File: config.mk
export PLATFORM = ihp-sg13g2
export DESIGN_NAME = fifo_wr_arbiter
export DESIGN_NICKNAME = d
export VERILOG_FILES = /design/src/rtl/fifo_arb_pkg.sv /design/src/rtl/fifo_wr_arbiter_rr_picker.sv /design/src/rtl/fifo_wr_arbiter.sv
export SDC_FILE = /design/constraint.sdc
export NUM_CORES = 1
export LEC_CHECK = 0
export ABC_AREA = 1
export BUFFER_PORTS_ARGS = -buffer_cell sg13g2_buf_2
export CAP_MARGIN = 40
export CORE_AREA = 20 20 83 86
export DETAILED_ROUTE_END_ITERATION = 8
export DIE_AREA = 0 0 103 106
export PLACE_DENSITY = 0.74
export SYNTH_ARGS = -nofsm -noshare
export SYNTH_HDL_FRONTEND = slang
export SYNTH_HIERARCHICAL = 1
export SYNTH_SLANG_ARGS = --single-unit
File: constraint.sdc
create_clock -name clk -period 2.9 [get_ports clk]
set_clock_uncertainty 0.05 [all_clocks]
set_input_delay 0.435 -clock clk [delete_from_list [all_inputs] [get_ports clk]]
set_output_delay 0.435 -clock clk [all_outputs]
set_load 0.05 [all_outputs]
File: src/rtl/fifo_arb_pkg.sv
// ---------------------------------------------------------------------------
// fifo_arb_pkg
// Shared types and default constants for the FIFO write-port arbiter.
//   arb_state_e    : arbiter FSM states (IDLE, BURST)
//   NUM_REQ_DEF    : default number of requesters
//   DATA_W_DEF     : default word width (matches the FIFO data width)
//   BURST_MAX_DEF  : default maximum words per grant
//   STALL_CNT_W    : width of the optional stall statistics counter
// ---------------------------------------------------------------------------
package fifo_arb_pkg;

    typedef enum logic {
        IDLE  = 1'b0,
        BURST = 1'b1
    } arb_state_e;

    localparam int NUM_REQ_DEF   = 4;
    localparam int DATA_W_DEF    = 8;
    localparam int BURST_MAX_DEF = 4;
    localparam int STALL_CNT_W   = 16;

endpackage

File: src/rtl/fifo_wr_arbiter_rr_picker.sv
// ---------------------------------------------------------------------------
// rr_picker
// Combinational round-robin priority encoder. Searches req_valid_i upward
// starting at rr_ptr_i, wrapping from N-1 back to 0, and returns the first
// set index.
//   req_valid_i : per-requester request bits
//   rr_ptr_i    : index where the search starts (highest priority)
//   idx_o       : index of the winning requester (0 when none found)
//   found_o     : at least one request bit is set
// ---------------------------------------------------------------------------
module rr_picker #(
    parameter int N  = 4,
    parameter int IW = 2
) (
    input  logic [N-1:0]  req_valid_i,
    input  logic [IW-1:0] rr_ptr_i,
    output logic [IW-1:0] idx_o,
    output logic          found_o
);

    always_comb begin
        idx_o   = '0;
        found_o = 1'b0;
        for (int i = 0; i < N; i++) begin
            int c;
            // Explicit wrap keeps the candidate in range for non-power-of-2 N.
            c = int'(rr_ptr_i) + i;
            if (c >= N) begin
                c = c - N;
            end
            if (!found_o && req_valid_i[c]) begin
                found_o = 1'b1;
                idx_o   = IW'(c);
            end
        end
    end

endmodule

File: src/rtl/fifo_wr_arbiter.sv
// ---------------------------------------------------------------------------
// fifo_wr_arbiter
// Round-robin arbiter sharing one FIFO write port between NUM_REQ producers.
// Each grant is a burst of up to BURST_MAX words; a full FIFO stalls the
// current owner without ending the burst, so no word is ever dropped.
// Every burst is preceded by a one-cycle arbitration bubble in IDLE.
//
// Ports:
//   clk, rst    : clock, synchronous active-high reset
//   req_valid   : per-requester "word available"
//   req_data    : packed requester words, requester i at [i*DATA_W +: DATA_W]
//   req_gnt     : one-hot word-accept strobe (combinational)
//   fifo_full   : FIFO full flag
//   fifo_wr_en  : FIFO write enable (combinational, never while full)
//   fifo_data   : FIFO write data (zero outside an accept)
//   busy        : burst in progress
//   owner       : current or most recent burst owner
//   stall_clr   : (FIFO_WR_ARB_STATS_EN only) synchronous stall counter clear
//   stall_cnt   : (FIFO_WR_ARB_STATS_EN only) saturating stall-cycle counter
//
// Build option: define FIFO_WR_ARB_STATS_EN to add the stall statistics.
// ---------------------------------------------------------------------------
module fifo_wr_arbiter
    import fifo_arb_pkg::*;
#(
    parameter int NUM_REQ   = NUM_REQ_DEF,
    parameter int DATA_W    = DATA_W_DEF,
    parameter int BURST_MAX = BURST_MAX_DEF
) (
    input  logic                       clk,
    input  logic                       rst,
    input  logic [NUM_REQ-1:0]         req_valid,
    input  logic [NUM_REQ*DATA_W-1:0]  req_data,
    output logic [NUM_REQ-1:0]         req_gnt,
    input  logic                       fifo_full,
    output logic                       fifo_wr_en,
    output logic [DATA_W-1:0]          fifo_data,
    output logic                       busy,
    output logic [$clog2(NUM_REQ)-1:0] owner
`ifdef FIFO_WR_ARB_STATS_EN
    ,
    input  logic                       stall_clr,
    output logic [STALL_CNT_W-1:0]     stall_cnt
`endif
);

    localparam int IW = $clog2(NUM_REQ);
    localparam int CW = $clog2(BURST_MAX + 1);
    localparam logic [CW-1:0] LAST_CNT = CW'(BURST_MAX - 1);
    localparam logic [IW-1:0] LAST_IDX = IW'(NUM_REQ - 1);

    arb_state_e    state_q;
    logic [IW-1:0] owner_q;
    logic [IW-1:0] rr_ptr_q;
    logic [IW-1:0] rr_ptr_d;
    logic [CW-1:0] burst_cnt_q;
    logic [IW-1:0] pick_idx;
    logic          pick_found;
    logic          own_valid;
    logic          accept;

    rr_picker #(
        .N  (NUM_REQ),
        .IW (IW)
    ) u_picker (
        .req_valid_i (req_valid),
        .rr_ptr_i    (rr_ptr_q),
        .idx_o       (pick_idx),
        .found_o     (pick_found)
    );

    assign own_valid = req_valid[owner_q];
    // Gating with fifo_full here is what guarantees a write is never rejected.
    assign accept    = (state_q == BURST) && own_valid && !fifo_full;
    // Next search starts just past the finishing owner.
    assign rr_ptr_d  = (owner_q == LAST_IDX) ? '0 : owner_q + 1'b1;

    always_ff @(posedge clk) begin
        if (rst) begin
            state_q     <= IDLE;
            owner_q     <= '0;
            rr_ptr_q    <= '0;
            burst_cnt_q <= '0;
        end else begin
            case (state_q)
                IDLE: begin
                    if (pick_found) begin
                        owner_q     <= pick_idx;
                        burst_cnt_q <= '0;
                        state_q     <= BURST;
                    end
                end
                BURST: begin
                    if (accept) begin
                        burst_cnt_q <= burst_cnt_q + 1'b1;
                        if (burst_cnt_q == LAST_CNT) begin
                            state_q  <= IDLE;
                            rr_ptr_q <= rr_ptr_d;
                        end
                    end else if (!own_valid) begin
                        // Owner withdrew; a full FIFO alone never lands here.
                        state_q  <= IDLE;
                        rr_ptr_q <= rr_ptr_d;
                    end
                end
                default: state_q <= IDLE;
            endcase
        end
    end

    always_comb begin
        req_gnt    = '0;
        fifo_wr_en = 1'b0;
        fifo_data  = '0;
        if (accept) begin
            req_gnt[owner_q] = 1'b1;
            fifo_wr_en       = 1'b1;
            fifo_data        = req_data[int'(owner_q)*DATA_W +: DATA_W];
        end
    end

    assign busy  = (state_q == BURST);
    assign owner = owner_q;

`ifdef FIFO_WR_ARB_STATS_EN
    logic [STALL_CNT_W-1:0] stall_cnt_q;
    logic                   stall_hit;

    assign stall_hit = (state_q == BURST) && own_valid && fifo_full;

    always_ff @(posedge clk) begin
        if (rst || stall_clr) begin
            stall_cnt_q <= '0;
        end else if (stall_hit && (stall_cnt_q != '1)) begin
            stall_cnt_q <= stall_cnt_q + 1'b1;
        end
    end

    assign stall_cnt = stall_cnt_q;
`endif

endmodule

* Word-level counts from Yosys, hierarchy flattened
Index checks and enable logic that the tools add are counted.
** Cells by class
- Shift-type cells :: 1
- Eq/ne operators :: 6
- Mux-type cells :: 43
- Bitwise logic cells :: 1
- Add/subtract/negate cells :: 9
- Reductions and logical operators :: 13
- Magnitude comparators :: 10
** Operators by type and width (number)
- $lt 32x4->1 const B :: 4
- $mux 32 :: 4
- $ge 32x4->1 const B :: 3
- $sub 32x4->32 const B :: 3
- $shiftx 32x6->8 :: 1
- $mux 1 :: 19
- $mux 2 :: 8
- $bmux 1 s2 :: 5
- $mux 8 :: 1
- $add 2x2->3 const B :: 2
- $logic_and 1x1->1 :: 6
- $mux 3 :: 2
- $ne 2x1->1 const B :: 3
- $pmux 3 s2 :: 1
- $logic_not 1->1 :: 4
- $mux 4 :: 1
- $reduce_and 2->1 :: 2
- $sub 2x3->4 const B :: 1
- $add 2x1->3 const B :: 1
- $add 3x1->3 const B :: 1
- $eq 3x2->1 const B :: 1
- $ge 2x3->1 const B :: 1
- $lt 2x3->1 const B :: 1
- $reduce_and 3->1 :: 1
- other kinds (7) :: 7
** Storage, ports and cells
- Input port bits :: 39
- Word-level logic and storage cells :: 87
- Register bits :: 8

* Longest topological paths before layout
- Word-level depth :: 17
- Depth in mapped cells :: 11
- Gate-level depth less buffers :: 10

* By module
Netlist, hierarchy kept.
** Modules (own cells, without submodules)
- fifo_wr_arbiter :: cells an instance 97, area each 1191.5 µm², instances 1
- rr_picker :: cells an instance 51, area each 495.3 µm², instances 1

* Worst setup path before layout
No wires, ideal clock.
- Path kind :: register -> output
- From :: register owner_q[0], in the netlist owner[0]
- To :: output fifo_data[0]
- Cell stages (with the launch flop) :: 8
- Path buffers :: 1
- Setup slack :: 1210 ps
- Arrival time :: 1205 ps
- Cell sequence :: dfrbpq_1 > nand2_2 > nor2b_2 > nor2_2 > nand2_1 > nand2_2 > buf_4 > a21oi_1
** On the way
- Longest elaborated chain between the ends :: 5
- Elaborated cells on any way between the ends :: 6
** RTL lines
- from (decl) :: RTL line fifo_wr_arbiter.sv:53 : logic [IW-1:0] owner_q;
- from (signal assigned) :: RTL line fifo_wr_arbiter.sv:88 : owner_q <= pick_idx;
- parallel branches: the longest is 4 deep, another holds $shiftx 32x6->8
- $mux 8 * :: RTL line fifo_wr_arbiter.sv:115 : if (accept) begin
- to (decl) :: RTL line fifo_wr_arbiter.sv:37 : output logic [DATA_W-1:0] fifo_data,
Every way passes the cells marked *. The select of a mux whose other input is x is not followed.

* Worst setup path in the final report
- From :: input req_valid[0]
- To :: output fifo_data[6]
** On the way
- Longest elaborated chain between the ends :: 5
** RTL lines
- from (decl) :: RTL line fifo_wr_arbiter.sv:32 : input logic [NUM_REQ-1:0] req_valid,
- $bmux 1 s2 :: RTL line fifo_wr_arbiter.sv:72 : assign own_valid = req_valid[owner_q];
- $mux 1 (implied by the code) :: RTL line fifo_wr_arbiter.sv:72
- $logic_and 1x1->1 (2 in a row) :: RTL line fifo_wr_arbiter.sv:74 : assign accept = (state_q == BURST) && own_valid && !fifo_full;
- $mux 8 :: RTL line fifo_wr_arbiter.sv:115
No other way between the ends. The select of a mux whose other input is x is not followed.

==> results.md <==
- Source of the critical timing path: req_valid[0]
- H-tree levels: 1
- Count of cells resized by post-cts repair: 0
- Final number of max-transition violations: 0
- Metal3 Track Usage GR: 10.8%
- Crit Reg-Reg Startpoint: rr_ptr_q[0]$_SDFFE_PP0P_
- Number of placement rows: 16
- Library cell occupying the most area in the post-synthesis netlist: dfrbpq_1
- Post-Synthesis Cell Area: 1690 µm²
- Ranking of synthesized cells by area: dfrbpq_1 23%, nand2_1 12%, a22oi_1 11%
- Count of pins on the block boundary: 55
- Minimum setup slack among reg-to-reg paths: 1.44 ns
- Clk sinks: 8
- Status: finished, final reports clean
- Antenna violations before repair: 0
- Tmin final: 1.90 ns
- Length in cells of the worst reg-to-reg path: 11
- Global placement routability congestion: 0.630
- Combinational group share of total power: 56.8%
- Most used standard cell by instance count after synthesis: nand2_1
- Starting density of the core: 44.7%
- Detailed-route wire length: 4.72 mm
- Critical path class: input pin to output port
- Fraction of final layout cells with drive strength greater than 1: 39.7%
- Total track usage: 6.02%
- Pin slew with the least headroom to its limit: 0.316 ns
- Post-CTS Setup Repair Bufs: 0
- Die area: 10900 µm²
- Worst Setup End Kind: output port
- Number of failing setup endpoints in the final timing report: 0
- LEAKAGE: 108 nW
- Largest fanout on the critical path: 7
- Largest net degree at the start of global routing: 9
- Number of failing hold endpoints at the final stage: 0
- Iter 0 DRT Violations: 60
- Sequential share of power: 35.5%
- RSZ-0062 raised after global routing: false
- End of the worst register-to-register path: burst_cnt_q[2]$_SDFFE_PP0P_
- Metal4 wire length: 69 µm
- Share of the clock period used by the worst path: 65.7%
- Number of nets in the final layout: 255
- Data arrival time at the worst-slack endpoint: 1.42 ns
- TritonCTS clock tree: built
- Worst slew margin relative to its limit: 87.4%
- Number of antenna-violating nets in the routed design: 0
- Reported net switching power: 0.262 mW
- Core Region: 3770 µm²
- Most numerous cell types in the synthesized netlist: 29 x nand2_1, 17 x a21oi_1, 17 x a22oi_1
- Maximum number of buffers from clock root to sink: 2
- Final standard cell count with taps included and fillers excluded: 214
- Metal3 wire length: 2.67 mm
- # hold bufs at CTS: 0
- Count of unique library cells instantiated by Yosys: 26
- Synthesis-to-finish area growth: 31.8%
- Wire length per cell: 22.0 µm
- Well tap count: 0
- DRC: 0
- Via count of the first global-routing pass: 1158
- Source-to-sink clock delay at the later pin of the worst-skew pair: 0.15 ns
- Number of buffers inserted by port buffering: 54
- DR pass1 iterations: 4
- Post-synthesis sequential area ratio: 23.2%
- Startpoint types: input pin
- Y dimension of the die: 106 µm
- Worst Path Required: 2.41 ns
- Clock buffer count from CTS: 3
- HP Class: register to register
- Clock power share: 7.7%
- Ant diodes: 0
- Clock Pin Slew Worst Setup and Hold Paths: 0.05 ns
- Total number of vias: 1190
- Metal4 GRT Util: 0%
- Cell total after placement: 211
- Final-layout setup total negative slack: 0 ns
- Area share of the leading cell type in the synthesized netlist: 23.2%
- Metal2 wire length: 1.98 mm
- Mean area per synthesized cell: 11.4 µm²
- Overall die width: 103 µm
- Mapped Cells: 148
- Fill cell instance count of the final layout: 219
- Switching portion of total power: 45.5%
- Capture point of the critical path: fifo_data[6]
- Area taken by flip-flops and latches: 392 µm²
- PD cells: 259 nW/µm²
- Commonest register cell after synthesis: dfrbpq_1
- Number of max-fanout violations in the final report: 0
- F_max: 0.525 GHz
- Clock Root Buffer: buf_2
- Number of warning messages in the yosys log: 4
- Vias/cell: 5.56
- Int Pwr: 0.314 mW
- Final Util: 58.9%
- Detailed Place HPWL: 4.16 mm
- Global Route Metal2 Usage: 13.7%
- Global-route layer with the greatest usage: Metal2
- Count of max-cap constraint violations: 0
- Worst IR drop on VDD: 5860 µV
- Multi-input combinational cell area: 1110 µm²
- Global-route wire length before repair: 7.24 mm
- Register bit total from synthesis: 8
- Remaining global-route overflow: 0
[layer usage]
metal,part of all wire (%),up-vias
Metal1,-,627
Metal4,1.5,0
Metal3,57,24
Metal5,0,-
Metal2,42,539
[power by group through the flow]
stage / clock [mW] / combinational (mW) / sequential (mW)
after global routing: 0.0498 / 0.357 / 0.207
after CTS: 0.0449 / 0.324 / 0.204
final: 0.0444 / 0.327 / 0.204
after detailed placement: 0 / 0.323 / 0.206
after global placement: 0 / 0.316 / 0.205
after floorplan: 0 / 0.234 / 0.220
[cell usage in the layout, fill, tap and decap left out, types with 3 or more instances in the layout]
cell	Yosys	final
buf_2	0	57
nand2_1	29	29
a22oi_1	17	17
a21oi_1	17	17
inv_1	15	15
nand2_2	14	14
nor2_1	12	12
nor2_2	8	8
dfrbpq_1	8	8
tiehi	1	8
nand3_1	6	6
nand2b_1	4	4
buf_1	0	4
o21ai_1	3	3
[cell families after synthesis]
group / Yosys count / synth area share [%]
and+or+nand+nor: 79 / 41.5
AOI/OAI and AO/OA: 38 / 22.6
buffers and inverters: 20 / 10.5
DFF: 8 / 23.2
xor gates and xnor gates: 2 / 1.72
other: 1 / 0.430
[flip-flops by register name (all words and copies together), names as in the netlist]
name / flops
owner: 2
rr_ptr_q: 2
burst_cnt_q: 3
busy: 1
[worst min-delay path by stage]
stage	depth (start not counted)	slack [ns]	to	from
after floorplan	2	0.24	burst_cnt_q[1]$_SDFFE_PP0P_	burst_cnt_q[1]$_SDFFE_PP0P_
after detailed placement	2	0.27	burst_cnt_q[1]$_SDFFE_PP0P_	burst_cnt_q[1]$_SDFFE_PP0P_
after CTS	2	0.29	burst_cnt_q[1]$_SDFFE_PP0P_	burst_cnt_q[1]$_SDFFE_PP0P_
final	2	0.28	burst_cnt_q[1]$_SDFFE_PP0P_	burst_cnt_q[1]$_SDFFE_PP0P_
after global routing	2	0.31	burst_cnt_q[1]$_SDFFE_PP0P_	burst_cnt_q[1]$_SDFFE_PP0P_
after global placement	2	0.27	burst_cnt_q[2]$_SDFFE_PP0P_	burst_cnt_q[2]$_SDFFE_PP0P_
[critical path, cell delays in order]
cell and delay [ns]:
buf_2 0.08, inv_1 0.03, nor3_1 0.12, nor2_2 0.08, nand2_1 0.05, nand2_2 0.07, buf_1 0.13, buf_1 0.15
a21oi_1 0.10, buf_2 0.17
[metrics by stage]
| step | area, µm² | setup WS [ns] | hold slack (ns) | total power, mW |
|---|---|---|---|---|
| detailed placement | 2200 | 1.01 | 0.272 | 0.529 |
| global placement | 2200 | 1.07 | 0.275 | 0.520 |
| global route | 2220 | 0.889 | 0.312 | 0.614 |
| finish | 2220 | 0.995 | 0.283 | 0.576 |
| CTS | 2220 | 1.00 | 0.286 | 0.573 |
| floorplan | 1740 | 1.21 | 0.242 | 0.455 |
[area by class of cell]
type                    count  area share (%)
multi-input cells         119            49.9
tie cells                   8            2.61
repair buffers             58            23.3
inverters                  18            5.30
clock buffers               3            1.22
flip-flops and latches      8            17.6
Note: power is estimated with default switching activity, not from simulation.
